### src/rtl/delay_meter_pkg.sv
// Shared types and constants for the delay meter.
// Default counter width and the FSM state encoding.
package delay_meter_pkg;

    localparam int CNT_W_DFLT = 16;
    localparam logic [CNT_W_DFLT-1:0] CNT_MAX = '1;

    typedef enum logic [1:0] {
        IDLE,
        RUN,
        REPORT
    } state_t;

endpackage

### src/rtl/delay_meter_edge_sampler.sv
// Input sampler for the delay meter.
// Registers stimulus, y and valid and flags their edges.
module edge_sampler (
    input  logic       clk,
    input  logic [3:0] abcd,
    input  logic       y,
    input  logic       valid,
    output logic       vchg,
    output logic       ytog,
    output logic       vfall
);

    logic [3:0] abcd_q;
    logic       y_q;
    logic       valid_q;

    // previous-cycle copies; loading every cycle means reset leaves no stale edge
    always_ff @(posedge clk) begin
        abcd_q  <= abcd;
        y_q     <= y;
        valid_q <= valid;
    end

    assign vchg  = (abcd != abcd_q);
    assign ytog  = (y != y_q);
    assign vfall = valid_q & ~valid;

endmodule

### src/rtl/delay_meter.sv
// Measures stimulus-to-output delay in clk cycles.
// One result per window plus worst-case rise/fall statistics.
module delay_meter
    import delay_meter_pkg::*;
#(
    parameter int CNT_W = CNT_W_DFLT
) (
    input  logic             clk,
    input  logic             rst,
    input  logic             a,
    input  logic             b,
    input  logic             c,
    input  logic             d,
    input  logic             y,
    input  logic             valid,
    input  logic             stats_clr,
    output logic             res_valid,
    output logic [CNT_W-1:0] res_tpd,
    output logic [CNT_W-1:0] res_tcd,
    output logic             res_rise,
    output logic             res_noedge,
    output logic             res_sat,
    output logic [CNT_W-1:0] max_tpd_r,
    output logic [CNT_W-1:0] max_tpd_f,
    output logic [CNT_W-1:0] min_tcd_r,
    output logic [CNT_W-1:0] min_tcd_f,
    output logic             overlap_err
);

    localparam logic [CNT_W-1:0] MAXV = {CNT_W{1'b1}};
    localparam logic [CNT_W-1:0] ONE  = CNT_W'(1);

    state_t state, state_nx;

    logic             vchg, ytog, vfall;
    logic [CNT_W-1:0] cnt, tpd, tcd;
    logic [CNT_W-1:0] tpd_nx, tcd_nx;
    logic             seen, sat;
    logic             seen_nx, sat_nx, cnt_top;

    edge_sampler u_es (
        .clk   (clk),
        .abcd  ({a, b, c, d}),
        .y     (y),
        .valid (valid),
        .vchg  (vchg),
        .ytog  (ytog),
        .vfall (vfall)
    );

    // window values including a toggle in the current cycle
    assign cnt_top   = (cnt == MAXV);
    assign seen_nx   = seen | ytog;
    assign sat_nx    = sat | cnt_top;
    assign tpd_nx    = ytog ? cnt : tpd;
    assign tcd_nx    = (ytog && !seen) ? cnt : tcd;
    assign res_valid = (state == REPORT);

    // state register
    always_ff @(posedge clk) begin
        if (rst) state <= IDLE;
        else     state <= state_nx;
    end

    // next-state decode
    always_comb begin
        state_nx = state;
        unique case (state)
            IDLE:    if (vchg) state_nx = RUN;
            RUN:     if (vfall) state_nx = REPORT;
            REPORT:  state_nx = vchg ? RUN : IDLE;
            default: state_nx = IDLE;
        endcase
    end

    // window counter, toggle capture and result latch
    always_ff @(posedge clk) begin
        if (rst) begin
            cnt         <= '0;
            tpd         <= '0;
            tcd         <= '0;
            seen        <= 1'b0;
            sat         <= 1'b0;
            res_tpd     <= '0;
            res_tcd     <= '0;
            res_rise    <= 1'b0;
            res_noedge  <= 1'b0;
            res_sat     <= 1'b0;
            overlap_err <= 1'b0;
        end else begin
            unique case (state)
                IDLE, REPORT: begin
                    if (vchg) begin
                        cnt  <= ONE;
                        seen <= ytog;
                        sat  <= 1'b0;
                        tpd  <= '0;
                        tcd  <= '0;
                    end
                end
                RUN: begin
                    if (vfall) begin
                        res_tpd    <= seen_nx ? tpd_nx : '0;
                        res_tcd    <= seen_nx ? tcd_nx : '0;
                        res_rise   <= y;
                        res_noedge <= ~seen_nx;
                        res_sat    <= sat_nx;
                    end else if (vchg) begin
                        overlap_err <= 1'b1;
                        cnt         <= ONE;
                        seen        <= ytog;
                        sat         <= 1'b0;
                        tpd         <= '0;
                        tcd         <= '0;
                    end else begin
                        cnt  <= cnt_top ? cnt : cnt + ONE;
                        sat  <= sat_nx;
                        seen <= seen_nx;
                        tpd  <= tpd_nx;
                        tcd  <= tcd_nx;
                    end
                end
                default: ;
            endcase
        end
    end

    // worst-case statistics, clear wins over a same-cycle report
    always_ff @(posedge clk) begin
        if (rst || stats_clr) begin
            max_tpd_r <= '0;
            max_tpd_f <= '0;
            min_tcd_r <= MAXV;
            min_tcd_f <= MAXV;
        end else if (state == REPORT && !res_noedge) begin
            if (res_rise) begin
                if (res_tpd > max_tpd_r) max_tpd_r <= res_tpd;
                if (res_tcd < min_tcd_r) min_tcd_r <= res_tcd;
            end else begin
                if (res_tpd > max_tpd_f) max_tpd_f <= res_tpd;
                if (res_tcd < min_tcd_f) min_tcd_f <= res_tcd;
            end
        end
    end

endmodule

### config.mk
export PLATFORM = asap7
export DESIGN_NAME = delay_meter
export DESIGN_NICKNAME = d
export VERILOG_FILES = /design/src/rtl/delay_meter_pkg.sv /design/src/rtl/delay_meter_edge_sampler.sv /design/src/rtl/delay_meter.sv
export SDC_FILE = /design/constraint.sdc
export NUM_CORES = 1
export LEC_CHECK = 0
export BUFFER_PORTS_ARGS = -buffer_cell BUFx2_ASAP7_75t_R
export CAP_MARGIN = 25
export CORE_AREA = 1 1 18.9 19.1
export CORNER = BC
export CTS_CLUSTER_DIAMETER = 5
export DETAILED_ROUTE_END_ITERATION = 10
export DIE_AREA = 0 0 19.9 20.1
export GPL_ROUTABILITY_DRIVEN = 0
export HOLD_SLACK_MARGIN = 15.0
export PLACE_DENSITY_LB_ADDON = 0.3
export SYNTH_ARGS = -nofsm -noshare
export SYNTH_HDL_FRONTEND = slang
export SYNTH_HIERARCHICAL = 1
export SYNTH_MINIMUM_KEEP_SIZE = 0
export SYNTH_SLANG_ARGS = --single-unit
export TNS_END_PERCENT = 10
### constraint.sdc
# times in ps, capacitances in fF
create_clock -name clk -period 805 [get_ports clk]
set_input_delay 80.5 -clock clk [delete_from_list [all_inputs] [get_ports clk]]
set_output_delay 80.5 -clock clk [all_outputs]
set_load 2 [all_outputs]
# --- Word level (Yosys, flattened, before mapping) ---
# Cells that the tools add are included.
classes:
  n_mux: 28
  n_eq_ne: 10
  bitwise: 7
  order_cmp: 4
  n_addsub: 1
  n_reduce_logical: 17
ops:
  columns: ["op", "count"]
  rows:
  - ["$mux W16", 13]
  - ["$pmux W16 S2", 3]
  - ["$gt A16 B16 Y1", 2]
  - ["$lt A16 B16 Y1", 2]
  - ["$reduce_and A3 Y1", 6]
  - ["$add A16 B1 Y16 const B", 1]
  - ["$eq A16 B16 Y1 const B", 1]
  - ["$mux W1", 7]
  - ["$ne A2 B2 Y1 const B", 3]
  - ["$pmux W2 S3", 1]
  - ["$mux W2", 2]
  - ["$ne A4 B4 Y1", 1]
  - ["$not A1 Y1", 4]
  - ["$pmux W1 S2", 2]
  - ["$reduce_and A2 Y1", 2]
  - ["$reduce_and A4 Y1", 1]
  - ["$ne A3 B3 Y1 const B", 1]
  - ["$eq A2 B1 Y1 const B", 1]
  - ["$eq A2 B2 Y1 const B", 1]
  - ["$logic_and A1 B1 Y1", 2]
  - ["$logic_not A1 Y1", 2]
  - ["$logic_not A2 Y1", 1]
  - ["$ne A2 B1 Y1 const B", 1]
  - ["$or A1 B1 Y1", 2]
  - ["5 further kinds", 5]
word_totals:
  regBits: 158
  in_bits: 9
  word_cells: 86
  out_inout_bits: 101

# --- Logic depth before layout (Yosys ltp) ---
# Gate-level depths: netlist of run 1.
logic_depth:
  word_depth: 6
  ltp_mapped: 11
  mapped_depth_nobuf: 9

# --- By module ---
# Netlist of run 1, hierarchy kept.
by_module_without_submodules:
  columns: ["mod", "n_inst", "seq_area_each_um2", "cells_each", "area_each_um2"]
  rows:
  - ["delay_meter", 1, 44.323, 931, 123.813]
  - ["edge_sampler", 1, 1.750, 13, 2.799]

# --- Least setup slack after synthesis of run 1 ---
# No wires, ideal clock.
synth_timing:
  kind: "in2reg"
  startpoint: "in c"
  endpoint: "reg tcd[10]"
  t_arrival_ps: 299.3
  path_stages: 11
  slack_ps: 490.6
  t_required_ps: 790.0
  n_path_buf: 3
  setup_time_ps: 15.0
  path_cell_list: "XNOR2x1 OR4x1 INVx1 AND3x1 BUFx2 NAND2x1 OR3x1 BUFx2 BUFx2 OAI22x1 AND2x2"
synth_via:
  elab_chain_len: 4
  word_cells_on_any_way: 6
  classes_between: "2 x eq/ne; 3 x mux; 1 x reduce/logical"
synth_rtl:
  columns: ["item", "line", "text"]
  rows:
  - ["start: declaration", "delay_meter.sv:12", "input logic c,"]
  - ["$ne A4 B4 Y1 (*)", "delay_meter_edge_sampler.sv:24", "assign vchg = (abcd != abcd_q);"]
  - ["via vchg", "delay_meter.sv:35", "logic vchg, ytog, vfall;"]
  - ["$mux W16", "delay_meter.sv:108", "end else if (vchg) begin"]
  - ["$mux W16", "delay_meter.sv:102", "if (vfall) begin"]
  - ["$pmux W16 S2", "delay_meter.sv:91", "unique case (state)"]
  - ["end signal: assignment", "delay_meter.sv:120", "tcd <= tcd_nx;"]
  - ["end: declaration", "delay_meter.sv:36", "logic [CNT_W-1:0] cnt, tpd, tcd;"]
# The timed path passes the listed nets; every way through them passes the cells marked *. The select of a mux whose other input is x is not followed.
# A chain may end at the register's enable or synchronous reset.

# --- Worst setup path after layout of run 1 ---
layout_timing:
  startpoint: "in rst"
  endpoint: "reg min_tcd_r[1]"
layout_via:
  elab_chain_len: 1
layout_rtl:
  columns: ["item", "line", "text"]
  rows:
  - ["start: declaration", "delay_meter.sv:9", "input logic rst,"]
  - ["$logic_or A1 B1 Y1", "delay_meter.sv:130", "if (rst || stats_clr) begin"]
  - ["end signal: assignment", "delay_meter.sv:138", "if (res_tcd < min_tcd_r) min_tcd_r <= res_tcd;"]
  - ["end: declaration", "delay_meter.sv:25", "output logic [CNT_W-1:0] min_tcd_r,"]
# No other way between the ends.

==> results.sh, run 1 <==
export IMPL_path_buf_inv=2
export IMPL_post_cts_setup_buffers=0
export IMPL_hold_violations=0
export IMPL_path_delay_family="simple AND/OR/NAND/NOR gates"
export IMPL_synth_area_leaders="DFFHQNx1 (36%), OA211x2 (7.6%), OR3x1 (5.7%)"
export IMPL_fin_crit_ps=323
export IMPL_fin_nets=1010
export IMPL_max_slew_margin_pct=37.3
export IMPL_io_buffers=109
export IMPL_arrival_ps=374
export IMPL_timing_final_crit_share_pct=40.1
export IMPL_cts_max_path_buffers=2
export IMPL_path_max_fanout=39
export IMPL_syn_avg_cell_area_um2=0.134
export IMPL_die_area_um2=400
export IMPL_power_density_nw_per_um2=5120
export IMPL_maxCapViolations=0
export IMPL_status="finished, final reports clean"
export IMPL_core_area_um2=319
export IMPL_synthesis_area_um2=127
export IMPL_cts_hold_buf=1
export IMPL_fillers=1542
export IMPL_wl_per_cell_um=2.38
export IMPL_p_switching_uw=178
export IMPL_crit_chain="BUFx2 -> NOR2x1 -> BUFx3 -> NAND2x1 -> AO211x2 -> OA21x2"
export IMPL_dr_pass1_iters=4
export IMPL_fmax_mhz=3100
export IMPL_synth_cell_types=38
export IMPL_cp_slowest_stage_delay_ps=111
export IMPL_layout_drive_gt1_share_pct=40.6
export IMPL_wirelength_um=2730
export IMPL_p_leak_uw=0.0949
export IMPL_ys_seq_area_share_pct=36.4
export IMPL_slew_viol_final=0
export IMPL_required_ps=856
export IMPL_synth_nets=953
export IMPL_critPathLaunchType="primary input"
export IMPL_root_buffer="BUFx4"
export IMPL_yosysTopAreaCellShare_pct=36.4
export IMPL_synth_seq_cells=158
export IMPL_holdWs_ps=19.8
export IMPL_finalSetupViolations=0
export IMPL_dpl_hpwl_um=1980
export IMPL_n_antenna_cell=0
export IMPL_min_path_cells=1
export IMPL_reg2reg_to="tcd[6]"
export IMPL_grt_pass1_vias=8157
export IMPL_die_x_um=19.9
export IMPL_vias=8890
export IMPL_hold_start="y"
export IMPL_clockPowerShare_pct=45.1
export IMPL_peakVddDrop_mv=1.84
export IMPL_min_path_type="in -> reg"
export IMPL_grt_pass1_wl_um=4270
export IMPL_crit_path_top_delay_cell="NOR2x1"
export IMPL_synth_warnings=33
export IMPL_drtAntennaViolNets=0
export IMPL_clock_skew_ps=3.96
export IMPL_grt_max_degree=44
export IMPL_worst_setup_path_end_kind="flip-flop"
export IMPL_crit_reg2reg_launch="u_es/y_q"
export IMPL_critPathKind="in -> reg"
export IMPL_clock_sinks=158
export IMPL_p_int_uw=533
export IMPL_totalNegativeSetupSlack_ps=0
export IMPL_seqPwrFrac_pct=44.0
export IMPL_clk_latency_ps=63
export IMPL_synth_most_common_cell="DFFHQNx1"
export IMPL_r2r_cells=5
export IMPL_vias_per_cell=7.76
export IMPL_async_flop_share_pct=0
export IMPL_placementRows=66
export IMPL_h_tree_depth=4
export IMPL_drc=0
export IMPL_cts_buffers=17
export IMPL_whs_endpoint="u_es/y_q"
export IMPL_switching_share_pct=25.0
export IMPL_cts_tree="done"
export IMPL_grt_usage_pct=8.29
export IMPL_yosysTopAreaCell="DFFHQNx1"
export IMPL_grt_ovfl_total=0
export IMPL_dr_first_iter_drc_count=227
export IMPL_start_util_pct=39.8
export IMPL_syn_inst=944
export IMPL_syn2layout_area_growth_pct=9.64
export IMPL_rrSetupSlack_ps=493
export IMPL_die_y_um=20.1
export IMPL_rsz0062_at_grt="no"
export IMPL_synth_flop_cell="DFFHQNx1"
export IMPL_clk_pin_slew_ps=12
export IMPL_ios=110
export IMPL_worst_pin_slew_ps=201
export IMPL_combPwrFrac_pct=10.9
export IMPL_post_cts_resized=0
export IMPL_yosys_top_cells_count="DFFHQNx1 (158), INVx1 (116), OR3x1 (83), OA211x2 (82), BUFx2 (68)"
[cell families after synthesis]
family,after synthesis,share of synthesized area [%]
xor+xnor,46,5.90
simple gates,238,16.9
buf+inv,194,9.12
compound gates,300,30.9
fa+ha+maj,8,0.829
flops,158,36.4
[flip-flops by register name (all words and copies together), names as in the netlist, 2 cells and up]
signal / count
min_tcd_r: 16
u_es/abcd_q: 4
cnt: 16
max_tpd_f: 16
res_tcd: 16
tpd: 16
state: 2
min_tcd_f: 16
max_tpd_r: 16
tcd: 16
res_tpd: 16
[cells in the final DEF, fill, tap and decap left out, types with 2 or more instances in the layout]
master,synthesis,final
INVx3,0,3
OR2x2,8,8
OA21x2,51,51
OA211x2,82,82
NAND2x1,54,54
NOR2x1,6,6
AND3x1,14,14
XNOR2x1,4,4
OAI22x1,32,32
BUFx4f,0,2
XNOR2x2,24,24
OR5x1,3,3
OR3x1,83,83
AOI22x1,15,15
AOI221x1,2,2
XOR2x2,16,16
BUFx3,3,3
INVx6,0,2
AOI211x1,18,18
OA222x2,2,2
OAI21x1,24,24
MAJx2,8,8
AND4x1,7,7
OR4x1,10,10
AND2x2,50,50
AO211x2,19,19
AOI21x1,13,13
BUFx24,0,3
BUFx12,0,2
DFFHQNx1,158,158
BUFx10,0,16
BUFx2,68,114
AO21x1,21,21
XOR2x1,2,2
INVx1,116,116
NOR2x2,2,2
AO221x1,9,9
AO22x1,9,9
[how the worst max path moves through the flow]
stage | cells after the start | from | slack (ps) | endpoint
final | 6 | rst | 482 | min_tcd_r[1]
after detailed placement | 6 | rst | 417 | min_tcd_r[1]
after global routing | 6 | rst | 474 | min_tcd_r[1]
after CTS | 6 | rst | 487 | min_tcd_r[1]
after floorplan | 11 | c | 491 | tcd[10]
after global placement | 6 | rst | 420 | min_tcd_r[1]
[final cells by class]
type,count,area [um^2],share of cell area [%]
clock inverter,7,0.875,0.630
multi-input combinational,592,69.0,49.7
tap,132,3.85,2.77
clock buffer,25,5.45,3.93
timing repair buffer,116,8.50,6.12
sequential,158,46.1,33.2
inverter,116,5.07,3.66
[metrics by stage]
stage | total power, uW | instance area (um^2) | util (%) | instances | worst slack (ps)
floorplan | 388 | 127 | - | 944 | 491
global placement | 399 | 132 | 41.5 | 1110 | 420
detailed placement | 399 | 132 | 41.5 | 1110 | 417
CTS | 714 | 139 | 43.5 | 1143 | 487
global route | 727 | 139 | 43.6 | 1146 | 474
finish | 711 | 139 | 43.6 | 1146 | 482
[per-layer routing]
layer / part of all wire [%] / vias up / routed length, um / global-route usage, %
M7: 0 / - / 0 / 0
M6: 0 / 0 / 0 / 0
M5: 3.1 / 0 / 85 / 2.40
M4: 5.6 / 100 / 153 / 1.56
M3: 50 / 385 / 1360 / 16.4
M2: 42 / 4994 / 1140 / 20.0
M1: - / 3411 / - / -
[power by group through the flow]
| stage | clock network [uW] | registers [uW] | logic, uW |
|---|---|---|---|
| 2_1_floorplan | 0 | 318 | 70.2 |
| 3_3_place_gp | 0 | 322 | 76.8 |
| 3_5_place_dp | 0 | 322 | 77.0 |
| 4_1_cts | 324 | 313 | 77.3 |
| 5_1_grt | 333 | 313 | 80.9 |
| 6_report | 321 | 313 | 77.5 |
[worst register-to-register path: stages, from the launching register on]
cell and delay, ps:
DFFHQNx1 37, XNOR2x2 34, INVx1 79, OR3x1 100, OAI22x1 33, AND2x2 20
Note: power is estimated with default switching activity, not from simulation.
==> run 2: changes to the inputs <==
==> constraint.sdc (replaced) <==
# times in ps, capacitances in fF
create_clock -name clk -period 290 [get_ports clk]
set_input_delay 29 -clock clk [delete_from_list [all_inputs] [get_ports clk]]
set_output_delay 29 -clock clk [all_outputs]
set_load 2 [all_outputs]
==> results.sh, run 2 (same netlist as run 1, synthesis figures left out) <==
export IMPL_status="finished, final reports clean"
export IMPL_final_common_cell="DFFHQNx1"
export IMPL_timing_final_crit_share_pct=97.5
export IMPL_syn2layout_area_growth_pct=14.1
export IMPL_reg2reg_to="max_tpd_r[12]"
export IMPL_clk_latency_ps=65
export IMPL_dr_pass1_iters=4
export IMPL_required_ps=344
export IMPL_rrSetupSlack_ps=7
export IMPL_worst_setup_path_end_kind="flip-flop"
export IMPL_finalSetupViolations=0
export IMPL_grt_use_m2_pct=20.4
export IMPL_ios=110
export IMPL_core_area_um2=319
export IMPL_grt_ovfl_total=0
export IMPL_crit_path_top_delay_cell="DFFHQNx1"
export IMPL_finalInstanceArea_um2=144
export IMPL_h_tree_depth=4
export IMPL_maxCapViolations=0
export IMPL_grt_pass1_wl_um=4320
export IMPL_start_util_pct=39.8
export IMPL_fin_crit_ps=283
export IMPL_critPathKind="reg -> reg"
export IMPL_vias_per_cell=7.64
export IMPL_multiInputGateArea_um2=69.0
export IMPL_whs_endpoint="cnt[1]"
export IMPL_grt_usage_pct=8.43
export IMPL_n_antenna_cell=0
export IMPL_worst_pin_slew_ps=106
export IMPL_place_inst=1140
export IMPL_crit_chain="XOR2x1 -> OR4x1 -> OR5x1 -> OR3x1 -> OA211x2 -> NOR2x2 -> OA211x2"
export IMPL_cts_tree="done"
export IMPL_peakVddDrop_mv=4.67
export IMPL_die_y_um=20.1
export IMPL_die_area_um2=400
export IMPL_wl_per_cell_um=2.31
export IMPL_placementRows=66
export IMPL_grt_pass1_vias=8377
export IMPL_hold_violations=0
export IMPL_cts_max_path_buffers=2
export IMPL_totalNegativeSetupSlack_ps=0
export IMPL_layout_drive_gt1_share_pct=43.9
export IMPL_r2r_cells=7
export IMPL_slew_viol_final=0
export IMPL_hold_start="rst"
export IMPL_clk_pin_slew_ps=13
export IMPL_root_buffer="BUFx4"
export IMPL_cp_slowest_stage_delay_ps=55
export IMPL_vias=9219
export IMPL_fillers=1591
export IMPL_holdWs_ps=26.3
export IMPL_dpl_hpwl_um=2050
export IMPL_seq_area_um2=46.1
export IMPL_min_path_type="in -> reg"
export IMPL_fin_nets=1070
export IMPL_drc=0
export IMPL_min_path_cells=5
export IMPL_power_density_nw_per_um2=14500
export IMPL_p_leak_uw=0.101
export IMPL_clock_skew_ps=6.06
export IMPL_post_cts_setup_buffers=0
export IMPL_rsz0062_at_grt="no"
export IMPL_dr_first_iter_drc_count=229
export IMPL_crit_top_cell="OA211x2"
export IMPL_fmax_mhz=3540
export IMPL_max_slew_margin_pct=66.7
export IMPL_post_cts_resized=0
export IMPL_path_max_fanout=17
export IMPL_cts_buffers=17
export IMPL_arrival_ps=336
export IMPL_grt_max_degree=53
export IMPL_wirelength_um=2790
export IMPL_grt_busiest_layer="M2"
export IMPL_clock_sinks=158
export IMPL_final_cell_mix="DFFHQNx1 (158), BUFx2 (145), INVx1 (116), OR3x1 (83), OA211x2 (82)"
export IMPL_drtAntennaViolNets=0
export IMPL_grtUsagem3_pct=16.7
export IMPL_grtUsagem4_pct=1.86
export IMPL_critPathLaunchType="flip-flop"
export IMPL_instances_no_fill=1206
export IMPL_io_buffers=109
export IMPL_die_x_um=19.9
export IMPL_crit_reg2reg_launch="res_tpd[7]"
export IMPL_placed_area_um2=135
## run 2: cell count changes in the layout (fill, tap and decap cells not counted), sizes merged
cell	previous run	this run
BUF	141	207
INV	122	117
CKINVDC	1	0
## run 2: how the worst max path moves through the flow
stage / startpoint / to / slack, ps / depth (start not counted)
after global routing: res_tpd[7] / max_tpd_r[10] / 1 / 7
after detailed placement: res_tpd[7] / max_tpd_r[15] / 8 / 7
after floorplan: u_es/abcd_q[1] / tcd[10] / 15 / 11
final: res_tpd[7] / max_tpd_r[12] / 7 / 7
after CTS: res_tpd[7] / max_tpd_r[5] / 10 / 7
after global placement: res_tpd[7] / max_tpd_r[6] / 9 / 7
## run 2: cell type report
type / count / share of cell area [%]
multi-input cells: 592 / 47.8
flip-flops and latches: 158 / 31.9
repair buffers: 176 / 9.30
clock buffers: 31 / 4.78
inverters: 116 / 3.51
well taps: 132 / 2.67
clock inverters: 1 / 0.0707
## run 2: power by group
group	leakage (uW)	internal (uW)	switching, uW
clock	0.00675	674	327
sequential	0.0246	842	23.8
combinational	0.0696	103	129
total	0.101	1620	479
## run 2: critical path: cells and delay by family (launching register included)
family / cells / cell delay [ps]
AO/OA/AOI/OAI: 2 / 72
XOR/XNOR: 1 / 26
flip-flops: 1 / 55
AND/OR/NAND/NOR: 4 / 113
## run 2: metrics by stage
step           util, %  power (uW)  setup slack, ps
3_3_place_gp      42.4        1110             9.18
4_1_cts           45.3        2110             10.3
2_1_floorplan        -        1080             15.4
6_report          45.3        2100             7.23
3_5_place_dp      42.4        1110             8.16
5_1_grt           45.3        2140             1.48
## run 2: repair_timing
item	in CTS	in global routing
hold buffers	34	0
setup endpoints to repair	0	0
hold endpoints to repair	16	0
## run 2: routing by layer
layer / routed length (um) / vias up / share of wire (%)
M1: - / 3532 / -
M2: 1140 / 5137 / 41
M3: 1370 / 444 / 49
M4: 195 / 106 / 7.0
M5: 81 / 0 / 2.9
M6: 0 / 0 / 0
M7: 0 / - / 0
==> run 3: changes to the inputs <==
--- a/config.mk
+++ b/config.mk
@@ -7,11 +7,13 @@
 export LEC_CHECK = 0
 export BUFFER_PORTS_ARGS = -buffer_cell BUFx2_ASAP7_75t_R
 export CAP_MARGIN = 25
-export CORE_AREA = 1 1 18.9 19.1
+export CELL_PAD_IN_SITES_DETAIL_PLACEMENT = 0
+export CELL_PAD_IN_SITES_GLOBAL_PLACEMENT = 2
+export CORE_AREA = 1 1 19.9 20.1
 export CORNER = BC
 export CTS_CLUSTER_DIAMETER = 5
 export DETAILED_ROUTE_END_ITERATION = 10
-export DIE_AREA = 0 0 19.9 20.1
+export DIE_AREA = 0 0 20.9 21.1
 export GPL_ROUTABILITY_DRIVEN = 0
 export HOLD_SLACK_MARGIN = 15.0
 export PLACE_DENSITY_LB_ADDON = 0.3
==> results.sh, run 3 (same netlist as run 1, synthesis figures left out) <==
export IMPL_die_y_um=21.1
export IMPL_drc=0
export IMPL_worst_pin_slew_ps=116
export IMPL_maxCapViolations=0
export IMPL_fin_nets=1080
export IMPL_path_max_fanout=17
export IMPL_clock_sinks=158
export IMPL_cts_max_path_buffers=2
export IMPL_critPathLaunchType="flip-flop"
export IMPL_worst_setup_path_end_kind="flip-flop"
export IMPL_dr_first_iter_drc_count=171
export IMPL_status="finished, final reports clean"
export IMPL_power_density_nw_per_um2=13600
export IMPL_finalSetupViolations=0
export IMPL_io_buffers=109
export IMPL_vias_per_cell=7.48
export IMPL_layout_drive_gt1_share_pct=44.4
export IMPL_wirelength_um=3000
export IMPL_slew_viol_final=0
export IMPL_grt_ovfl_total=0
export IMPL_root_buffer="BUFx4"
export IMPL_crit_reg2reg_launch="res_tpd[7]"
export IMPL_placementRows=70
export IMPL_h_tree_depth=4
export IMPL_p_leak_uw=0.101
export IMPL_grt_usage_pct=8.19
export IMPL_vias=9142
export IMPL_hold_start="stats_clr"
export IMPL_rrSetupSlack_ps=14
export IMPL_clock_skew_ps=6.03
export IMPL_grt_pass1_vias=8291
export IMPL_arrival_ps=330
export IMPL_drtAntennaViolNets=0
export IMPL_totalNegativeSetupSlack_ps=0
export IMPL_grt_pass1_wl_um=4590
export IMPL_total_power_uw=1970
export IMPL_whs_endpoint="min_tcd_r[6]"
export IMPL_reg2reg_to="max_tpd_r[15]"
export IMPL_n_antenna_cell=0
export IMPL_wl_per_cell_um=2.45
export IMPL_start_util_pct=35.5
export IMPL_fin_crit_ps=276
export IMPL_rsz0062_at_grt="no"
export IMPL_cts_buffers=17
export IMPL_dr_pass1_iters=4
export IMPL_r2r_cells=7
export IMPL_peakVddDrop_mv=4.56
export IMPL_final_util_pct=40.6
export IMPL_ios=110
export IMPL_dpl_hpwl_um=2230
export IMPL_final_common_cell="DFFHQNx1"
export IMPL_core_area_um2=356
export IMPL_instances_no_fill=1223
export IMPL_clk_pin_slew_ps=12
export IMPL_hold_violations=0
export IMPL_min_path_type="in -> reg"
export IMPL_grt_max_degree=40
export IMPL_critPathKind="reg -> reg"
export IMPL_post_cts_setup_buffers=0
export IMPL_final_cell_mix="DFFHQNx1 (158), BUFx2 (140), INVx1 (116), OR3x1 (83), OA211x2 (82)"
export IMPL_syn2layout_area_growth_pct=14.1
export IMPL_cts_tree="done"
export IMPL_holdWs_ps=18.1
export IMPL_min_path_cells=4
export IMPL_timing_final_crit_share_pct=95.2
export IMPL_die_x_um=20.9
export IMPL_max_slew_margin_pct=63.6
export IMPL_die_area_um2=441
export IMPL_fillers=1767
export IMPL_fmax_mhz=3620
export IMPL_place_inst=1161
export IMPL_required_ps=344
export IMPL_clk_latency_ps=65
## run 3: layer usage
layer  GRT usage, %  vias up  part of all wire, %  routed length (um)
M7                0        -                    0                   0
M4             1.72       90                  5.9                 178
M2             20.5     5075                   44                1320
M6                0        0                    0                   0
M3             15.9      426                   48                1430
M1                -     3551                    -                   -
M5             1.84        0                  2.3                  69
## run 3: final cells by class
type / instances / area, um^2 / share of cell area, %
Multi-Input combinational cell: 592 / 69.0 / 47.7
Clock buffer: 27 / 5.53 / 3.82
Tap cell: 140 / 4.08 / 2.82
Sequential cell: 158 / 46.1 / 31.9
Timing Repair Buffer: 186 / 14.4 / 9.97
Clock inverter: 4 / 0.365 / 0.252
Inverter: 116 / 5.07 / 3.51
## run 3: worst max-delay path by stage
stage,start,end,depth (start not counted)
floorplan,u_es/abcd_q[1],tcd[10],11
global placement,res_tpd[7],max_tpd_r[14],7
detailed placement,res_tpd[7],max_tpd_r[14],7
CTS,res_tpd[7],max_tpd_r[2],7
global route,res_tpd[7],max_tpd_r[4],7
finish,res_tpd[7],max_tpd_r[15],7
## run 3: critical path, stage by stage, from the launching register on
cell,delay (ps)
DFFHQNx1,52
XOR2x1,25
OR4x1,31
OR5x1,29
OR3x1,22
OA211x2,47
NOR2x2,32
OA211x2,26
## run 3: per-stage QoR
| stage | instance area (um^2) | setup slack (ps) |
|---|---|---|
| final | 145 | 13.9 |
| after global routing | 145 | 5.70 |
| after CTS | 145 | 12.5 |
| after detailed placement | 136 | 11.6 |
| after global placement | 136 | 11.7 |
| after floorplan | 127 | 15.4 |
## run 3: power breakdown
part	switching [uW]	total (uW)	internal [uW]	leakage, uW
clock network	332	868	537	0.00552
logic	137	243	106	0.0713
registers	17.5	860	842	0.0246
total	486	1970	1480	0.101
## run 3: what timing repair did
action | in CTS | in global routing
hold endpoints to repair | 32 | 0
resized for setup | 0 | 0
hold buffers | 31 | 0
